File: config.mk
export PLATFORM = ihp-sg13g2
export DESIGN_NAME = pipeline_ctrl
export DESIGN_NICKNAME = d
export VERILOG_FILES = /design/src/rtl/pipeline_ctrl.sv
export SDC_FILE = /design/constraint.sdc
export NUM_CORES = 1
export LEC_CHECK = 0
export ABC_AREA = 1
export ABC_CLOCK_PERIOD_IN_PS = 800
export BUFFER_PORTS_ARGS = -buffer_cell sg13g2_buf_4
export CAP_MARGIN = 25
export CORE_AREA = 18 18 81 84
export DETAILED_ROUTE_END_ITERATION = 10
export DIE_AREA = 0 0 99 102
export GPL_TIMING_DRIVEN = 1
export PLACE_DENSITY = 0.42
export SLEW_MARGIN = 5
export SYNTH_ARGS = -nofsm -noshare
export SYNTH_HDL_FRONTEND = slang
export SYNTH_SLANG_ARGS = --single-unit
File: constraint.sdc
create_clock -name CLK -period 0.8 [get_ports CLK]
set_input_delay 0 -clock CLK [delete_from_list [all_inputs] [get_ports CLK]]
set_output_delay 0 -clock CLK [all_outputs]
set_load 0.03 [all_outputs]
File: src/rtl/pipeline_ctrl.sv
// Hazard and latch-sequencing controller for the 5-stage pipeline.
// Optional perf counters are enabled by defining PIPELINE_CTRL_PERF_EN.
module pipeline_ctrl #(
    parameter int unsigned REGW  = 5,
    parameter int unsigned PERFW = 16
) (
    input  logic            CLK,
    input  logic            RST,
    input  logic            ihit,
    input  logic            dhit,
    input  logic            mem_dREN,
    input  logic            mem_dWEN,
    input  logic            mem_halt,
    input  logic            ex_dREN,
    input  logic [REGW-1:0] ex_regDst,
    input  logic [REGW-1:0] id_rs,
    input  logic [REGW-1:0] id_rt,
    input  logic            id_usesRt,
    input  logic            ex_brtaken,
    input  logic            ex_jump,
    output logic            pcen,
    output logic            ifid_en,
    output logic            ifid_flush,
    output logic            idex_en,
    output logic            idex_flush,
    output logic            exmem_en,
    output logic            exmem_flush,
    output logic            memwb_en,
    output logic            memwb_flush,
    output logic            halted,
    output logic            imemREN
`ifdef PIPELINE_CTRL_PERF_EN
    ,
    output logic [PERFW-1:0] stall_cnt,
    output logic [PERFW-1:0] flush_cnt,
    output logic [PERFW-1:0] dwait_cnt
`endif
);

    typedef enum logic [1:0] {StRun, StDmemWait, StDrain, StHalted} state_e;

    state_e state_q, state_d;
    logic   memreq, redirect, load_use;
    logic   ev_stall, ev_flush, ev_dwait;

    always_comb begin
        memreq   = mem_dREN | mem_dWEN;
        redirect = ex_brtaken | ex_jump;
        // Register 0 is hardwired, so a load targeting it never creates a hazard.
        load_use = ex_dREN && (ex_regDst != '0) &&
                   ((ex_regDst == id_rs) || (id_usesRt && (ex_regDst == id_rt)));
    end

    always_comb begin
        state_d     = state_q;
        pcen        = 1'b0;
        ifid_en     = 1'b0;
        ifid_flush  = 1'b0;
        idex_en     = 1'b0;
        idex_flush  = 1'b0;
        exmem_en    = 1'b0;
        exmem_flush = 1'b0;
        memwb_en    = 1'b0;
        memwb_flush = 1'b0;
        halted      = 1'b0;
        imemREN     = 1'b0;
        ev_stall    = 1'b0;
        ev_flush    = 1'b0;
        ev_dwait    = 1'b0;

        if (RST) begin
            state_d     = StRun;
            ifid_flush  = 1'b1;
            idex_flush  = 1'b1;
            exmem_flush = 1'b1;
            memwb_flush = 1'b1;
        end else begin
            unique case (state_q)
                StRun, StDmemWait: begin
                    imemREN = 1'b1;
                    if (mem_halt) begin
                        state_d     = StDrain;
                        ifid_flush  = 1'b1;
                        idex_flush  = 1'b1;
                        exmem_flush = 1'b1;
                        memwb_en    = 1'b1;
                    end else if (memreq && !dhit) begin
                        // Freeze everything upstream of MEM; bubble into WB.
                        state_d     = StDmemWait;
                        memwb_flush = 1'b1;
                        ev_dwait    = 1'b1;
                    end else begin
                        state_d  = StRun;
                        pcen     = 1'b1;
                        ifid_en  = 1'b1;
                        idex_en  = 1'b1;
                        exmem_en = 1'b1;
                        memwb_en = 1'b1;
                        if (redirect) begin
                            ifid_flush = 1'b1;
                            idex_flush = 1'b1;
                            ev_flush   = 1'b1;
                        end else begin
                            if (load_use) begin
                                pcen       = 1'b0;
                                ifid_en    = 1'b0;
                                idex_flush = 1'b1;
                                ev_stall   = 1'b1;
                            end
                            if (!ihit) begin
                                pcen       = 1'b0;
                                ifid_flush = 1'b1;
                            end
                        end
                    end
                end
                StDrain: begin
                    state_d     = StHalted;
                    ifid_flush  = 1'b1;
                    idex_flush  = 1'b1;
                    exmem_flush = 1'b1;
                    memwb_en    = 1'b1;
                end
                StHalted: begin
                    halted = 1'b1;
                end
                default: state_d = StRun;
            endcase
        end
    end

    always_ff @(posedge CLK) begin
        if (RST) begin
            state_q <= StRun;
        end else begin
            state_q <= state_d;
        end
    end

`ifdef PIPELINE_CTRL_PERF_EN
    // Event flags are only raised in RUN/DMEM_WAIT, so counters freeze once halted.
    always_ff @(posedge CLK) begin
        if (RST) begin
            stall_cnt <= '0;
            flush_cnt <= '0;
            dwait_cnt <= '0;
        end else begin
            if (ev_stall && (stall_cnt != '1)) stall_cnt <= stall_cnt + 1'b1;
            if (ev_flush && (flush_cnt != '1)) flush_cnt <= flush_cnt + 1'b1;
            if (ev_dwait && (dwait_cnt != '1)) dwait_cnt <= dwait_cnt + 1'b1;
        end
    end
`else
    logic unused_ev;
    assign unused_ev = ev_stall ^ ev_flush ^ ev_dwait;
`endif

endmodule

== After elaboration in Yosys (flattened, before gate mapping) ==
Cells that the tools add are included.
Operators by class
  equality and inequality tests: 5
  muxes and demuxes: 45
  bitwise logic cells: 2
  reduce and logical (&&, ||, !) cells: 10
Operators by type and width (number)
  $mux 1: 39
  $eq 5x5->1: 2
  $pmux 1 s2: 4
  $reduce_bool 5->1: 1
  $eq 2x2->1 const B: 2
  $logic_and 1x1->1: 4
  $pmux 2 s2: 1
  $eq 2x1->1 const B: 1
  $logic_not 2->1: 1
  $mux 2: 1
  $or 1x1->1: 2
  $reduce_bool 2->1: 1
  $reduce_or 2->1: 1
  $logic_not 1->1: 1
  $logic_or 1x1->1: 1
Storage, ports and cells
  register bits: 2
  output and inout port bits: 11
  word-level logic and storage cells: 63

== Longest topological paths before layout ==
Gate-level depths: netlist (run 1).
  depth in word-level cells: 11
  depth in mapped cells: 10
  mapped depth without buffers: 10

== Worst setup path before layout (run 1) ==
OpenSTA, ideal clock, no wires.
  kind: register -> output
  start point: register state_q[1]
  end point: output port ifid_flush
  data arrival time: 992 ps
  data required time: 800 ps
  setup slack: -192 ps
  cell stages (with the launch flop): 5
  buffers on the path: 0
  path through: dfrbpq_1 -> nand2_1 -> nor2_1 -> a21oi_1 -> a21o_1
On the way
  word-level cells in the longest chain between the ends: 4
RTL lines
  start, declared: line 42  | state_e state_q, state_d;
  start signal, assigned: line 134  | state_q <= StRun;
  start signal, assigned: line 136  | state_q <= state_d;
  $eq 2x1->1 / $logic_not 2->1 (equally long branches): line 78  | unique case (state_q)
  $reduce_or 2->1: line 78
  $pmux 1 s2 *: line 78
  $mux 1 *: line 71  | if (RST) begin
  end, declared: line 23  | output logic ifid_flush,
Every way passes the cells marked *; elsewhere a longest branch is shown, timed or not.

== Final worst setup path (run 1) ==
  start point: register state_q[1]
  end point: output port pcen
On the way
  word-level cells in the longest chain between the ends: 4
RTL lines
  $eq 2x1->1 / $logic_not 2->1 (equally long branches): line 78
  $reduce_or 2->1 *: line 78
  $mux 1 *: line 78
  $mux 1 *: line 71
  end, declared: line 21  | output logic pcen,
Marked as above.

==> run metrics, run 1 <==
Max Clk Rate=~1.3 GHz; clock transition at the registers of the reported paths=~0.03 ns; vias in the first global route=521; drt total wl=2044 um; top library cells by usage in the layout, fill and taps aside=buf_4 (34), nand2_1 (18), nor2_1 (13), inv_1 (9); Pwr Total=0.4942 mW; routability cong.=0.4902; average footprint of a synthesized cell=about 9.5 sq um; die footprint=0.01010 sq mm; final antenna-violating net count=0; first-iteration detailed-routing DRC count=13; leading cell types by total area after synthesis=nand2_1 (22%), nor2_1 (17%), dfrbpq_1 (15%); type of the most critical hold path=in -> reg; post-route cell area=0.001266 sq mm; Synth Instances=69; antenna violations before repair=0; Seq pwr share=29.9%; PwrDens=roughly 400 mW/mm^2; Register-to-Register Path Depth=2; Reg-to-Reg Start=state_q[1]; clock tree from TritonCTS=done; Top Family by Delay on Critical Path=simple AND/OR/NAND/NOR gates; ratio of cells with drive above 1 in the final layout=42.34%; Clock Skews=approximately 0.0048 ns; share of power burned in combinational logic=between 40% and 50%; minimum period implied by the final worst setup slack=0.7543 ns; Finish-stage setup viols=0; first drt pass iteration count=3; GR Util All Layers=3.035%; mean number of vias per cell=4.225; Worst Hold Endpoint=state_q[0]; count of buffering cells on the critical path with inverters included=1; RSZ-0062 raised after global routing=true; net switching fraction of the power=28.01%; max-slew headroom at the worst pin=94.15%; category of the most critical setup path=reg -> out; r2r setup slk=0.32 ns; Starting Density=16.33%; H-Tree Depth=1; count of buffers from port buffering=36; sequential-to-total area share from yosys stat=roughly 15%; cell taking the most area after synthesis=nand2_1; Top reg by flops=state_q; count of standard-cell rows=17; area share of the leading cell type in the synthesized netlist=22.16%; instance count along the most critical hold path=2; Data required, critical path=0.80 ns; DRC Markers=0; Die H=102 um; slew of the pin with the lowest slew margin=~0.15 ns; horizontal die dimension=99 um; Max Buffers Root-to-Sink=2; origin of the worst min-delay path=RST; kind of end point of the critical path=output pin; Antenna Diode Count=0; routed wire length per instance=18.41 um; root buffer cell=buf_2; number of top-level design ports=37; area growth from synthesis to layout=93.35%; most common library cell in the layout ignoring fill and taps=buf_4; total number of clock tree sinks=2; net switching power figure=around 0.14 mW; Std-Cell Core Area=between 0.004 and 0.005 sq mm; data arrival at the endpoint of the critical path=0.75 ns; number of max-slew violations in the final report=0; clock insertion delay at the later pin of the skew report=0.13 ns; total of hold buffers inserted after clock tree synthesis=0; internal cell power=between 0.3 and 0.4 mW; Critical R2R Capture=state_q[1]; global-route wire length before repair=~3300 um; cell with the largest stage delay on the worst path=dfrbpq_2; least setup slack across all paths after layout=around 0.046 ns; hold violation total from the final report=0; number of max-fanout violations in the final report=0; share of the clock period used by the worst path after layout=94.28%; Static Leak=176.3 nW; # nets final=138; minimum setup slack after placement=0.1141 ns; status=finished clean; number of max-cap violations=0; number of buffers created by CTS=3; biggest regs=state_q: 2 flops; TAP cells=0; number of vias after detailed routing=469; Post-Place Cell Area=roughly 0.0012 sq mm; flip-flop count of the largest register, all copies and words added=2; number of warnings reported in the yosys synthesis log=1; count of distinct cell types in the synthesized netlist=18; largest net degree at the start of global routing=7; series of cell instances along the critical path=nor4_2 > nand2_2 > nor2_2 > buf_8; total congestion overflow=0; CP Launch Type=flop; VDD IR-drop max=3.632 mV; detailed-placement wirelength estimate=1895 um; Seq cells post-synth=2; longest individual stage delay on the worst path=approximately 0.2 ns; largest fanout on the critical path=6; Mapped Area=about 650 sq um; clock network fraction of design power=24.9%
synth_stat cells (all sizes together):
| cell | number |
|---|---|
| nand2b | 3 |
| nor4 | 2 |
| a21oi | 2 |
| nor2b | 2 |
| nand2 | 20 |
| inv | 10 |
| a21o | 1 |
| nor2 | 15 |
| o21ai | 1 |
| tiehi | 1 |
| buf | 1 |
| xor2 | 3 |
| nor3 | 1 |
| nand3 | 2 |
| dfrbpq | 2 |
| xnor2 | 3 |
through the flow:
step           cells  hold slack [ns]  setup TNS, ns  utilization (%)
6_report         111          0.02079              0            31.58
5_1_grt          111          0.02001       -0.03111            31.58
4_1_cts          110          0.02227              0            30.77
3_5_place_dp     106           0.1608              0            29.91
3_3_place_gp     106           0.1593              0            29.91
2_1_floorplan     70          0.05272              0                -
power by group through the flow:
| stage | Sequential [mW] | Combinational (mW) | Clock [mW] |
|---|---|---|---|
| 2_1_floorplan | 0.147 | 0.0947 | 0 |
| 3_3_place_gp | 0.148 | 0.220 | 0 |
| 3_5_place_dp | 0.148 | 0.219 | 0 |
| 4_1_cts | 0.147 | 0.219 | 0.125 |
| 5_1_grt | 0.148 | 0.247 | 0.142 |
| 6_report | 0.148 | 0.223 | 0.123 |
worst max path at each step:
stage / from / to / slack (ns) / depth (start not counted)
floorplan: state_q[1] / pcen / 0.002 / 3
global placement: ex_regDst[4] / pcen / 0.09 / 9
detailed placement: ex_regDst[4] / pcen / 0.11 / 9
CTS: state_q[1] / pcen / 0.02 / 4
global route: state_q[1] / pcen / -0.01 / 4
finish: state_q[1] / pcen / 0.05 / 4
cell type report:
cell class | instances | area (sq um)
Multi-Input combinational cell | 55 | 506.2
Timing Repair Buffer | 38 | 555.2
Sequential cell | 2 | 99.79
Clock buffer | 4 | 34.47
Inverter | 10 | 56.25
Tie cell | 2 | 14.52
Fill cell | 298 | 2743
routing by layer:
| metal | GRT usage, % | routed length, um | vias up |
|---|---|---|---|
| Metal1 | - | - | 289 |
| Metal2 | 8.839 | 1366 | 178 |
| Metal3 | 3.828 | 676 | 2 |
| Metal4 | 0 | 1 | 0 |
| Metal5 | 0 | 0 | - |
cell families after synthesis:
family / after synthesis / synth area share [%]
AOI/OAI and AO/OA: 4 / 6.094
DFF: 2 / 14.96
other: 1 / 1.108
xor gates and xnor gates: 6 / 13.30
and+or+nand+nor: 45 / 54.85
buffers and inverters: 11 / 9.695
timing repair:
item | CTS | global route
setup endpoints to repair | 0 | 4
gates resized for setup | 0 | 4
endpoints found under the hold margin | 0 | 0
setup buffers | 0 | 1
(Power assumes the default switching activity.)
==> run 2, diff against run 1 <==
--- a/config.mk
+++ b/config.mk
@@ -13,7 +13,7 @@
 export DETAILED_ROUTE_END_ITERATION = 10
 export DIE_AREA = 0 0 99 102
 export GPL_TIMING_DRIVEN = 1
-export PLACE_DENSITY = 0.42
+export PLACE_DENSITY_LB_ADDON = 0.25
 export SLEW_MARGIN = 5
 export SYNTH_ARGS = -nofsm -noshare
 export SYNTH_HDL_FRONTEND = slang
==> run metrics, run 2 (synthesis gave the netlist of run 1 again) <==
top library cells by usage in the layout, fill and taps aside=buf_4 (33), nand2_1 (17), nor2_1 (11), inv_1 (9), nor2_2 (4); DRC Markers=0 (unchanged); Metal2 wire length=1500 um (+9.8%); routed wire length per instance=19.55 um (+6.2%); minimum period implied by the final worst setup slack=0.7632 ns (+0.008937 ns); minimum setup slack after placement=0.1041 ns (-0.01001 ns); Pwr Total=0.5059 mW (+2.4%); total congestion overflow=0 (unchanged); biggest regs=state_q: 2 flops; setup_tns=0 ns (unchanged); first-iteration detailed-routing DRC count=16 (+3); VDD IR-drop max=3.437 mV (-5.4%); timing endpoint of the critical path=idex_flush; global-route wire length before repair=3175 um (-3.3%); non-filler cells, final=111 (unchanged); Hold Worst Slack=0.01844 ns (-0.002344 ns); routability cong.=0.4747 (-3.2%); GR Util All Layers=2.952% (-0.083 points); PwrDens=392.2 mW/mm^2 (+0.51%); Starting Density=16.33% (unchanged); largest net degree at the start of global routing=7 (unchanged); start point of the critical path=state_q[1]; drt total wl=2170 um (+6.2%); Clock Skews=0.004554 ns (-0.0002270 ns); Die H=102 um (unchanged); H-Tree Depth=1 (unchanged); data arrival at the endpoint of the critical path=0.76 ns (about the same); Max Clk Rate=1.310 GHz (-1.2%); TAP cells=0 (unchanged); Max Buffers Root-to-Sink=2 (unchanged); least setup slack across all paths after layout=0.03678 ns (-0.008937 ns); number of max-fanout violations in the final report=0 (unchanged); most common library cell in the layout ignoring fill and taps=buf_4; status=finished clean; antenna violations before repair=0 (unchanged); number of max-slew violations in the final report=0 (unchanged); total number of clock tree sinks=2 (unchanged); number of top-level design ports=37 (unchanged); first drt pass iteration count=4 (+1); final antenna-violating net count=0 (unchanged); root buffer cell=buf_2; hold violation total from the final report=0 (unchanged); Multi-input gate area=520.7 sq um (+2.9%); flip-flop count of the largest register, all copies and words added=2 (unchanged); vias in the first global route=508 (-2.5%); ratio of cells with drive above 1 in the final layout=45.95% (+3.6 points); clock tree from TritonCTS=done; total area of sequential cells=99.79 sq um (unchanged); mean number of vias per cell=4.333 (+2.6%); Top reg by flops=state_q; Data required, critical path=0.80 ns (about the same); Static Leak=177.8 nW (+0.86%); number of vias after detailed routing=481 (+2.6%); slew of the pin with the lowest slew margin=0.1819 ns (+0.03521 ns); placed cells=106 (unchanged); share of the clock period used by the worst path after layout=95.40% (+1.1 points); number of buffers created by CTS=3 (unchanged); die footprint=0.01010 sq mm (unchanged); DR WL Metal3=664 um (-1.8%); category of the most critical setup path=reg -> out; count of buffers from port buffering=36 (unchanged); DR WL Metal4=5 um (+400%); CP Launch Type=flop; Register-to-Register Path Depth=2 (unchanged); type of the most critical hold path=in -> reg; Post-Place Cell Area=0.001199 sq mm (unchanged); # nets final=138 (unchanged); clock insertion delay at the later pin of the skew report=0.13 ns (about the same); area growth from synthesis to layout=96.95%; RSZ-0062 raised after global routing=true; clock transition at the registers of the reported paths=0.03 ns (about the same); Antenna Diode Count=0 (unchanged); horizontal die dimension=99 um (unchanged); r2r setup slk=0.32 ns (about the same); detailed-placement wirelength estimate=1957 um (+3.3%); share of the core filled with cells=32.17% (+0.59 points); max-slew headroom at the worst pin=92.75% (-1.4 points); post-route cell area=0.001290 sq mm (+1.9%); Reg-to-Reg Start=state_q[1]; Critical R2R Capture=state_q[1]; Std-Cell Core Area=0.004010 sq mm (unchanged); count of standard-cell rows=17 (unchanged); number of max-cap violations=0 (unchanged); Finish-stage setup viols=0 (unchanged); largest fanout on the critical path=6 (unchanged); fill count=287 (-3.7%); kind of end point of the critical path=output pin
run 2: report_power, final:
| part | internal, mW | switching, mW | total (mW) |
|---|---|---|---|
| Clock | 0.0868 | 0.0391 | 0.126 |
| Sequential | 0.144 | 0.00344 | 0.147 |
| Combinational | 0.130 | 0.103 | 0.233 |
run 2: area by class of cell:
cell class / instances / share of cell area, %
Inverter: 10 / 4.360
Tie cell: 2 / 1.125
Sequential cell: 2 / 7.736
Timing Repair Buffer: 38 / 43.74
Clock buffer: 4 / 2.672
Multi-Input combinational cell: 55 / 40.37
run 2: critical path, cell delays in order, from the launching register on:
cell and delay, ns:
dfrbpq_2 0.21, nand2_1 0.09, inv_1 0.08, nor2_2 0.05, nand2_1 0.05, nand2_1 0.07
buf_8 0.10
run 2: layer usage:
layer | track usage, % | part of all wire (%) | vias up
Metal5 | 0 | 0 | -
Metal4 | 0 | 0.23 | 0
Metal3 | 3.382 | 31 | 2
Metal2 | 9.027 | 69 | 190
Metal1 | - | - | 289
run 2: worst min-delay path by stage:
stage / slack, ns / from / depth (start not counted) / end
2_1_floorplan: 0.05 / RST / 1 / state_q[0]
3_3_place_gp: 0.16 / RST / 2 / state_q[0]
3_5_place_dp: 0.16 / RST / 2 / state_q[0]
4_1_cts: 0.02 / RST / 2 / state_q[0]
5_1_grt: 0.02 / RST / 2 / state_q[0]
6_report: 0.02 / RST / 2 / state_q[0]
run 2: timing repair:
item                                   4_1_cts  5_1_grt
endpoints found under the hold margin        0        0
setup buffers                                0        1
setup endpoints to repair                    0        4
hold buffers                                 0        0
resized for setup                            0        9
